<file path="config.mk">
export PLATFORM = asap7
export DESIGN_NAME = cla
export DESIGN_NICKNAME = d
export VERILOG_FILES = /design/src/rtl/cla.sv
export SDC_FILE = /design/constraint.sdc
export NUM_CORES = 1
export LEC_CHECK = 0
export BUFFER_PORTS_ARGS = -buffer_cell BUFx4_ASAP7_75t_R
export CORE_ASPECT_RATIO = 0.75
export CORE_MARGIN = 2
export CORE_UTILIZATION = 53
export CORNER = WC
export DETAILED_ROUTE_END_ITERATION = 10
export HOLD_SLACK_MARGIN = 8.0
export PLACE_DENSITY = 0.83
export SETUP_SLACK_MARGIN = 40.0
export SYNTH_ARGS = -nofsm -noshare
export SYNTH_HDL_FRONTEND = slang
export SYNTH_SLANG_ARGS = --single-unit
</file>
<file path="constraint.sdc">
# times in ps, capacitances in fF
create_clock -name clk -period 670 [get_ports clk]
set_clock_uncertainty 15 [all_clocks]
set_input_delay 67 -clock clk [delete_from_list [all_inputs] [get_ports clk]]
set_output_delay 67 -clock clk [all_outputs]
set_load 1 [all_outputs]
</file>
<file path="src/rtl/cla.sv">
// 32-bit two-level carry-lookahead adder with a registered sum, carry-out and valid.
// Define CLA_OVF_EN to add the registered signed-overflow output ovf.
module cla #(
  parameter int WIDTH = 32,
  parameter int GROUP = 4
) (
  input  logic             clk,
  input  logic             rst_n,
  input  logic             in_valid,
  input  logic [WIDTH-1:0] A,
  input  logic [WIDTH-1:0] B,
  input  logic             Cin,
  output logic [WIDTH-1:0] S,
  output logic             Cout,
`ifdef CLA_OVF_EN
  output logic             ovf,
`endif
  output logic             out_valid
);

  localparam int NG  = WIDTH / GROUP;  // first-level groups
  localparam int GPS = 16 / GROUP;     // groups per 16-bit super-group
  localparam int NSG = WIDTH / 16;     // super-groups

  // Carries into each of four positions, every one a flat SOP of ci and (g,p).
  function automatic logic [3:0] lookahead4(input logic [3:0] gi, input logic [3:0] pi,
                                            input logic ci);
    logic [3:0] cv;
    logic       acc;
    logic       term;
    cv    = '0;
    cv[0] = ci;
    for (int k = 1; k < 4; k++) begin
      acc = ci;
      for (int j = 0; j < k; j++) acc = acc & pi[j];
      for (int j = 0; j < k; j++) begin
        term = gi[j];
        for (int m = j + 1; m < k; m++) term = term & pi[m];
        acc = acc | term;
      end
      cv[k] = acc;
    end
    return cv;
  endfunction

  // Block generate/propagate {G,P} of four (g,p) pairs.
  function automatic logic [1:0] gp4(input logic [3:0] gi, input logic [3:0] pi);
    logic gg;
    logic term;
    gg = 1'b0;
    for (int j = 0; j < 4; j++) begin
      term = gi[j];
      for (int m = j + 1; m < 4; m++) term = term & pi[m];
      gg = gg | term;
    end
    return {gg, &pi};
  endfunction

  logic [WIDTH-1:0] g, p, sum;
  logic [WIDTH:0]   c;
  logic [NG-1:0]    grp_g, grp_p, gc;
  logic [NSG-1:0]   sg_g, sg_p;
  logic [NSG:0]     sc;
  logic             sc_acc, sc_term;

  always_comb begin
    g       = A & B;
    p       = A ^ B;
    grp_g   = '0;
    grp_p   = '0;
    sg_g    = '0;
    sg_p    = '0;
    sc      = '0;
    gc      = '0;
    c       = '0;
    sc_acc  = 1'b0;
    sc_term = 1'b0;

    for (int k = 0; k < NG; k++)
      {grp_g[k], grp_p[k]} = gp4(g[GROUP*k +: 4], p[GROUP*k +: 4]);
    for (int s = 0; s < NSG; s++)
      {sg_g[s], sg_p[s]} = gp4(grp_g[GPS*s +: 4], grp_p[GPS*s +: 4]);

    // Super-group carry-ins are flattened from Cin so no carry ripples between halves.
    sc[0] = Cin;
    for (int s = 1; s <= NSG; s++) begin
      sc_acc = Cin;
      for (int j = 0; j < s; j++) sc_acc = sc_acc & sg_p[j];
      for (int j = 0; j < s; j++) begin
        sc_term = sg_g[j];
        for (int m = j + 1; m < s; m++) sc_term = sc_term & sg_p[m];
        sc_acc = sc_acc | sc_term;
      end
      sc[s] = sc_acc;
    end

    for (int s = 0; s < NSG; s++)
      gc[GPS*s +: 4] = lookahead4(grp_g[GPS*s +: 4], grp_p[GPS*s +: 4], sc[s]);
    for (int k = 0; k < NG; k++)
      c[GROUP*k +: 4] = lookahead4(g[GROUP*k +: 4], p[GROUP*k +: 4], gc[k]);
    c[WIDTH] = sc[NSG];
    sum      = p ^ c[WIDTH-1:0];
  end

  // Output register stage
  logic [WIDTH-1:0] s_q, s_d;
  logic             cout_q, cout_d;
  logic             out_valid_q, out_valid_d;

  always_comb begin
    s_d         = s_q;
    cout_d      = cout_q;
    out_valid_d = in_valid;
    if (in_valid) begin
      s_d    = sum;
      cout_d = c[WIDTH];
    end
  end

  always_ff @(posedge clk or negedge rst_n) begin
    if (!rst_n) begin
      s_q         <= '0;
      cout_q      <= 1'b0;
      out_valid_q <= 1'b0;
    end else begin
      s_q         <= s_d;
      cout_q      <= cout_d;
      out_valid_q <= out_valid_d;
    end
  end

  assign S         = s_q;
  assign Cout      = cout_q;
  assign out_valid = out_valid_q;

`ifdef CLA_OVF_EN
  logic ovf_q, ovf_d;

  always_comb begin
    ovf_d = ovf_q;
    if (in_valid) ovf_d = c[WIDTH] ^ c[WIDTH-1];
  end

  always_ff @(posedge clk or negedge rst_n) begin
    if (!rst_n) ovf_q <= 1'b0;
    else        ovf_q <= ovf_d;
  end

  assign ovf = ovf_q;
`endif

endmodule

</file>
### Yosys cells after proc, flatten, opt, wreduce, memory -nomap -nowiden

Index checks and enable logic that the tools add are counted.

* word-level logic and storage cells: 202
* input bits: 68
* bits in registers: 34

* bitwise logic cells: 189
* reduce and logical (&&, ||, !) cells: 10

Operators with widths (number)
* 1-bit AND: 93
* 1-bit bitwise OR: 93
* 32-bit XOR: 2
* 32-bit AND: 1
* 16-bit AND reduction: 2
* 4-bit AND reduction: 8

### Longest topological paths before layout

Gate-level depths: netlist of the first run.

* depth after elaboration: 27
* gate-level depth with buffers: 14
* gate-level depth less buffers: 12

### Least setup slack after synthesis of the first run

Ideal clock, no wire load.

* kind: input to register
* start: input port B[3]
* end: register s_q[26], in the netlist S[26]
* stages: 14
* setup time: 34.8 ps
* data arrival time: 578.9 ps
* path slack: 41.4 ps
* path through: XOR2x2 -> OA211x2 -> AO21x1 -> BUFx6f -> AND3x2 -> OA31x2 -> OA21x2 -> BUFx6f -> FAx1 -> INVx1 -> FAx1 -> FAx1 -> AND2x2 -> AO21x1

* cells in the longest elaborated chain, start to end: 21

RTL lines
* from (decl): line 11 `input logic [WIDTH-1:0] B,`
* 32-bit XOR: line 68 `p = A ^ B;`
* 1-bit AND: line 53 `for (int m = j + 1; m < 4; m++) term = term & pi[m];`
* 1-bit bitwise OR (3 in a row): line 54 `gg = gg | term;`
* 1-bit AND (3 in a row): line 53
* 1-bit bitwise OR (3 in a row): line 54
* 1-bit bitwise OR (*): line 92 `sc_acc = sc_acc | sc_term;`
* 1-bit AND (*) (2 in a row): line 35 `for (int j = 0; j < k; j++) acc = acc & pi[j];`
* 1-bit bitwise OR (*) (2 in a row): line 39 `acc = acc | term;`
* 1-bit AND (*) (2 in a row): line 35
* 1-bit bitwise OR (*) (2 in a row): line 39
* 32-bit XOR (*): line 102 `sum = p ^ c[WIDTH-1:0];`
* named net sum[26]: line 59 `logic [WIDTH-1:0] g, p, sum;`
* to (signal assigned): line 122 `s_q <= '0;`
* to (signal assigned): line 126 `s_q <= s_d;`
* to (decl): line 106 `logic [WIDTH-1:0] s_q, s_d;`

The timed path passes the listed nets; every way through them passes the cells marked *.
A chain may end at the register's enable or synchronous reset.

### Worst setup path in the final report of the first run

* start: input port B[8]
* end: register s_q[26], in the netlist S[26]

* cells in the longest elaborated chain, start to end: 20

RTL lines
* 32-bit AND: line 67 `g = A & B;`
* 1-bit AND (3 in a row): line 53
* 1-bit bitwise OR (3 in a row): line 54
* 1-bit AND: line 53
* 1-bit bitwise OR (2 in a row): line 54
* 1-bit bitwise OR (*): line 92
* 1-bit AND (*) (2 in a row): line 35
* 1-bit bitwise OR (*) (2 in a row): line 39
* 1-bit AND (*) (2 in a row): line 35
* 1-bit bitwise OR (*) (2 in a row): line 39
* 32-bit XOR (*): line 102
* named net sum[26]: line 59

Marked as above.

==> impl_metrics.csv, run 1 <==
group,metric,value,unit
sta,finalCritPeriodShare,0.865,
routing,drc,0,
synthesis,postSynthAreaPerCell,0.135,µm²
critical_path,cp_max_fo,4,
cells_and_area,final_cell_mix,"101 x BUFx4, 60 x INVx1, 34 x DFFASRHQNx1, 34 x TIEHIx1",
pwr,combPwrFrac,0.487,
sta,finalSetupViolCount,0,
sta,fmax,1.73,GHz
pwr,p_leak,0.520,µW
routing,drtIter0Drc,41,
worst_hold_path,min_path_type,"input port to async pin",
global_route,grt_pass1_wl,1.42,mm
clock_tree,cts_post_setup_buffers_inserted,0,
status,status,"finished clean",
synthesis,yosysWarnings,1,
die,ioPinCount,102,
die,dieArea,162,µm²
die,start_util,0.553,
pwr,p_clk_frac,0.188,
clock_tree,cts_buffers,5,
synthesis,yosysUniqueCellTypes,28,
pwr,power.density,3200,mW/mm²
cells_and_area,fill_cells,404,
routing,drtPass1Iterations,2,
pwr,power.net_switching,53.2,µW
pwr,seqPwrFrac,0.325,
critical_path,cp_top_family,"compound AO/OA/AOI/OAI gates",
synthesis,syn_area,40.0,µm²
synthesis,yosys.area.top_type,"DFFASRHQNx1",
global_route,grt_start_max_net_pins,59,
pwr,intPower,118,µW
critical_path,cp-start-kind,"input port",
critical_path,cp.required,705,ps
cells_and_area,diodes,0,
synthesis,synthCells,297,
cells_and_area,num-nets-final,523,
critical_path,path_cells,"BUFx4 -> AND3x1 -> OA221x2 -> AO221x1 -> AO32x1 -> OA31x2 -> OA21x2 -> FAx1 -> INVx1 -> FAx1 -> FAx1 -> AND2x2 -> AO21x1",
pwr,ir_worst_vdd,1210,µV
placed_design,numPortBuffers,101,
routing,drt-total-wl,871,µm
clock_tree,cts_buffer_depth,2,
pwr,report.power.total,172,µW
pwr,switching_share,0.310,
synthesis,synthTopCellsByArea,"DFFASRHQNx1 32%, FAx1 12%, XOR2x2 11%",
synthesis,synth_top_cell_area_share,0.322,
synthesis,ys_seq_elements,34,
sta,tightest_slew,202,ps
sta,min_period,579,ps
critical_path,critPathSlowestCell,"FAx1",
global_route,grt-ovfl-total,0,
critical_path,path_common_cell,"FAx1",
die,die_y,11.5,µm
critical_path,slowest_delay,73,ps
die,rows,27,
critical_path,critPathBufInv,2,
die,die_w,14.0,µm
sta,finalHoldViolations,0,
cells_and_area,design_area,53.6,µm²
placed_design,gp_congestion,0.585,
run,maxCapViolCount,0,
cells_and_area,area_delta_synth_final,33.9,%
routing,viasPerCell,5.99,
clock_tree,cts_resized,0,
placed_design,dpl_cell_area,52.6,µm²
global_route,grt_pass1_vias,2867,
clock_tree,h-tree-depth,2,
global_route,grt_util_all_layers,0.0664,
clock_tree,cts.sinks,34,
cells_and_area,final_common_cell,"BUFx4",
critical_path,arrival,615,ps
synthesis,yosysSeqAreaShare,0.322,
clock_tree,cts_tree,"built",
placed_design,hpwl,749,µm
sta,maxSlewHeadroom,0.369,
die,placeableCoreArea,72.4,µm²
routing,avgRoutedWirePerCell,1.79,µm
cells_and_area,drive_gt1_frac,0.492,
critical_path,endpoint_kind,"flop",
sta,fin_tns_setup,0,ps
synthesis,synthArstFlopShare,1.00,
routing,ant_nets,0,
routing,via_count,2916,
clock_tree,clock_latency,78,ps
clock_tree,clk_pin_slew_worst_paths,48,ps
clock_tree,root_buffer,"BUFx2",
critical_path,worstSetupPathType,"input port to flop",
sta,slew_violations,0,
synthesis,ys.flop_type,"DFFASRHQNx1",
sta,rsz0062_at_grt,"false",
[cell type report]
class	count	area, µm²	area share
multi-input combinational	193	23.7	0.442
sequential	34	12.9	0.240
timing repair buffer	104	10.5	0.196
inverter	60	2.62	0.0489
tap	54	1.57	0.0294
tie	34	1.49	0.0277
clock buffer	7	0.773	0.0144
clock inverter	1	0.0729	0.00136
[worst register-to-register path: cells and delay by family (launching register included)]
family | cells | stage delay [ps]
AO/OA/AOI/OAI | 2 | 67
buffers and inverters | 1 | 24
flip-flops | 1 | 96
[power by group through the flow]
stage          sequential, µW  clock (µW)  combinational [µW]
3_5_place_dp             57.0           0                83.9
6_report                 55.7        32.3                83.5
2_1_floorplan            56.6           0                51.6
4_1_cts                  55.7        32.6                84.4
3_3_place_gp             56.8           0                83.2
5_1_grt                  56.2        34.2                88.2
[cells in the mapped netlist (2+ instances only)]
cell type,number
NAND2x1,14
OR2x2,3
XOR2x2,28
DFFASRHQNx1,34
INVx1,60
AO22x1,2
AND2x2,24
XNOR2x2,5
NOR2x1,11
AND3x1,4
BUFx6f,2
BUFx2,7
OA21x2,17
FAx1,23
AND4x1,2
AO21x1,28
OR3x1,4
MAJx2,16
OA211x2,4
[registers in the layout, indices dropped and copies added (netlist names)]
signal     cells
Cout           1
S             32
out_valid      1
[routing by layer]
| layer | vias up | GRT usage | routed length, µm |
|---|---|---|---|
| M3 | 198 | 0.121 | 378 |
| M2 | 1549 | 0.142 | 322 |
| M7 | - | 0 | 0 |
| M5 | 0 | 0.0286 | 58 |
| M1 | 1114 | - | - |
| M6 | 0 | 0 | 0 |
| M4 | 55 | 0.0353 | 111 |
[stage by stage]
step,hold WS (ps),setup WS (ps),util,instances
after floorplan,23.8,41.4,-,330
after global placement,84.3,14.9,0.727,477
after detailed placement,83.9,5.00,0.727,477
after CTS,10.8,90.3,0.739,486
after global routing,28.7,66.4,0.740,487
final,29.5,90.8,0.740,487
[cells by family (layout without fill, tap and decap cells)]
family,Yosys count,count (layout),synth area share
buffers and inverters,69,172,0.0856
and+or+nand+nor,63,63,0.139
AOI/OAI and AO/OA,58,58,0.151
adders and majority gates,39,39,0.170
DFF,34,34,0.322
xor gates and xnor gates,33,33,0.132
other,1,34,0.00109
[repair_timing]
item,4_1_cts,5_1_grt
hold buffers,1,1
hold endpoints to repair,34,5
setup endpoints to repair,0,0
[final timing paths]
check / depth (start not counted) / startpoint / slack, ps / end
setup reg to reg: 3 / Cout$_DFFE_PN0P_ / 449 / Cout$_DFFE_PN0P_
hold / removal: 3 / rst_n / 29 / S[8]$_DFFE_PN0P_
hold reg to reg: 2 / S[30]$_DFFE_PN0P_ / 87 / S[30]$_DFFE_PN0P_
setup / recovery: 13 / B[8] / 91 / S[26]$_DFFE_PN0P_
max in group asynchronous: 3 / rst_n / 560 / S[22]$_DFFE_PN0P_
min in group clk: 1 / in_valid / 34 / out_valid$_DFF_PN0_
Note: power is estimated with default switching activity, not from simulation.
==> inputs of run 2 (changes only) <==
Settings changed: CORE_UTILIZATION 53 to 54, CTS_BUF_LIST set to BUFx2_ASAP7_75t_R, GPL_ROUTABILITY_DRIVEN set to 0, PLACE_DENSITY 0.83 to 0.84.
==> impl_metrics.csv, run 2 (synthesis gave the netlist of run 1 again) <==
group,metric,value,unit
routing,ant_nets,0,
placed_design,pre_cts_slack,-5.70,ps
cells_and_area,largest_reg_flops,32,
global_route,grt_pass1_wl,1.43,mm
routing,drtPass1Iterations,3,
routing,avgRoutedWirePerCell,1.80,µm
status,status,"finished clean",
critical_path,cp_max_fo,4,
pwr,p_leak,0.513,µW
routing,via_count,2920,
worst_hold_path,min_path_type,"input port to async pin",
placed_design,place_inst,477,
global_route,grt_pass1_vias,2950,
die,die_w,13.9,µm
clock_tree,clock_latency,76,ps
die,die_y,11.5,µm
cells_and_area,design_area,53.3,µm²
routing,drtIter0Drc,59,
sta,layout_setup_ws,75.4,ps
clock_tree,cts.sinks,34,
cells_and_area,final_cell_mix,"101 x BUFx4, 60 x INVx1, 34 x DFFASRHQNx1, 34 x TIEHIx1",
critical_path,critPathSlowestCell,"FAx1",
die,dieArea,160,µm²
critical_path,cp_top_family,"compound AO/OA/AOI/OAI gates",
routing,drt-total-wl,876,µm
sta,slew_violations,0,
critical_path,arrival,627,ps
clock_tree,h-tree-depth,2,
critical_path,cp.required,703,ps
cells_and_area,drive_gt1_frac,0.492,
sta,finalSetupViolCount,0,
die,rows,27,
run,maxCapViolCount,0,
cells_and_area,num-nets-final,523,
clock_tree,cts_tree,"built",
critical_path,path_cells,"BUFx4 -> AND3x1 -> OA221x2 -> AO221x1 -> AO32x1 -> OA31x2 -> OA21x2 -> FAx1 -> INVx1 -> FAx1 -> FAx1 -> AND2x2 -> AO21x1",
cells_and_area,diodes,0,
critical_path,critPathBufInv,2,
sta,fin_hold_ws,31.7,ps
sta,finalCritPeriodShare,0.887,
clock_tree,clk_pin_slew_worst_paths,52,ps
global_route,grt_util_all_layers,0.0678,
sta,maxSlewHeadroom,0.362,
cells_and_area,final_common_cell,"BUFx4",
clock_tree,cts_buffers,5,
clock_tree,cts_buffer_depth,2,
sta,tightest_slew,204,ps
clock_tree,root_buffer,"BUFx2",
critical_path,slowest_delay,77,ps
sta,rsz0062_at_grt,"false",
clock_tree,cts_resized,0,
placed_design,hpwl,750,µm
routing,drc,0,
cells_and_area,utilization,0.740,
critical_path,worstSetupPathType,"input port to flop",
cells_and_area,area_delta_synth_final,33.2,%
placed_design,numPortBuffers,101,
cells_and_area,instances_no_fill,487,
sta,finalHoldViolations,0,
global_route,grt_start_max_net_pins,59,
critical_path,endpoint_kind,"flop",
critical_path,path_common_cell,"FAx1",
die,start_util,0.556,
pwr,ir_worst_vdd,1210,µV
placed_design,dpl_cell_area,52.6,µm²
die,ioPinCount,102,
critical_path,cp-start-kind,"input port",
routing,viasPerCell,6.00,
sta,fmax,1.68,GHz
sta,min_period,595,ps
die,placeableCoreArea,72.0,µm²
global_route,grt-ovfl-total,0,
pwr,power.density,3040,mW/mm²
-- run 2: changes by cell type in the layout (fill, tap and decap cells not counted) --
cell and change:
BUFx2 +1, INVx2 +2, INVx3 -1, BUFx10 -2
-- run 2: what timing repair did --
| action | in CTS | in global routing |
|---|---|---|
| hold endpoints to repair | 34 | 5 |
| setup buffers | 0 | 0 |
| hold buffers | 1 | 1 |
-- run 2: tightest hold or removal path: stages --
cell,delay (ps)
BUFx2,20
BUFx2,23
BUFx4,70
-- run 2: worst paths after layout --
check / end / slack (ps) / cells past startpoint / from
min in group clk: out_valid$_DFF_PN0_ / 33 / 1 / in_valid
max in group asynchronous: S[12]$_DFFE_PN0P_ / 557 / 3 / rst_n
worst min register to register: S[2]$_DFFE_PN0P_ / 87 / 2 / S[2]$_DFFE_PN0P_
worst max register to register: Cout$_DFFE_PN0P_ / 451 / 3 / Cout$_DFFE_PN0P_
worst min-delay path: S[4]$_DFFE_PN0P_ / 32 / 3 / rst_n
worst max-delay path: S[26]$_DFFE_PN0P_ / 75 / 13 / B[8]
-- run 2: per-stage QoR --
step                      TNS, ps  power, µW
after CTS                       0        164
final                           0        162
after floorplan                 0        108
after detailed placement    -5.70        141
after global routing            0        170
after global placement          0        140
-- run 2: report_power, final --
part / internal, µW / leakage, µW / switching [µW]
combinational: 49.4 / 0.422 / 33.3
sequential: 52.1 / 0.0844 / 3.52
clock: 7.72 / 0.00707 / 15.5
total: 109 / 0.513 / 52.4
-- run 2: layer usage --
metal / wire, µm / GRT usage
M4: 95 / 0.0330
M5: 65 / 0.0331
M7: 0 / 0
M2: 319 / 0.140
M3: 396 / 0.127
M6: 0 / 0
-- run 2: final cells by class --
type	count	area, µm²
Multi-Input combinational cell	193	23.7
Fill cell	397	18.7
Sequential cell	34	12.9
Timing Repair Buffer	104	10.5
Inverter	60	2.62
Tap cell	54	1.57
Tie cell	34	1.49
Clock buffer	6	0.437
Clock inverter	2	0.117
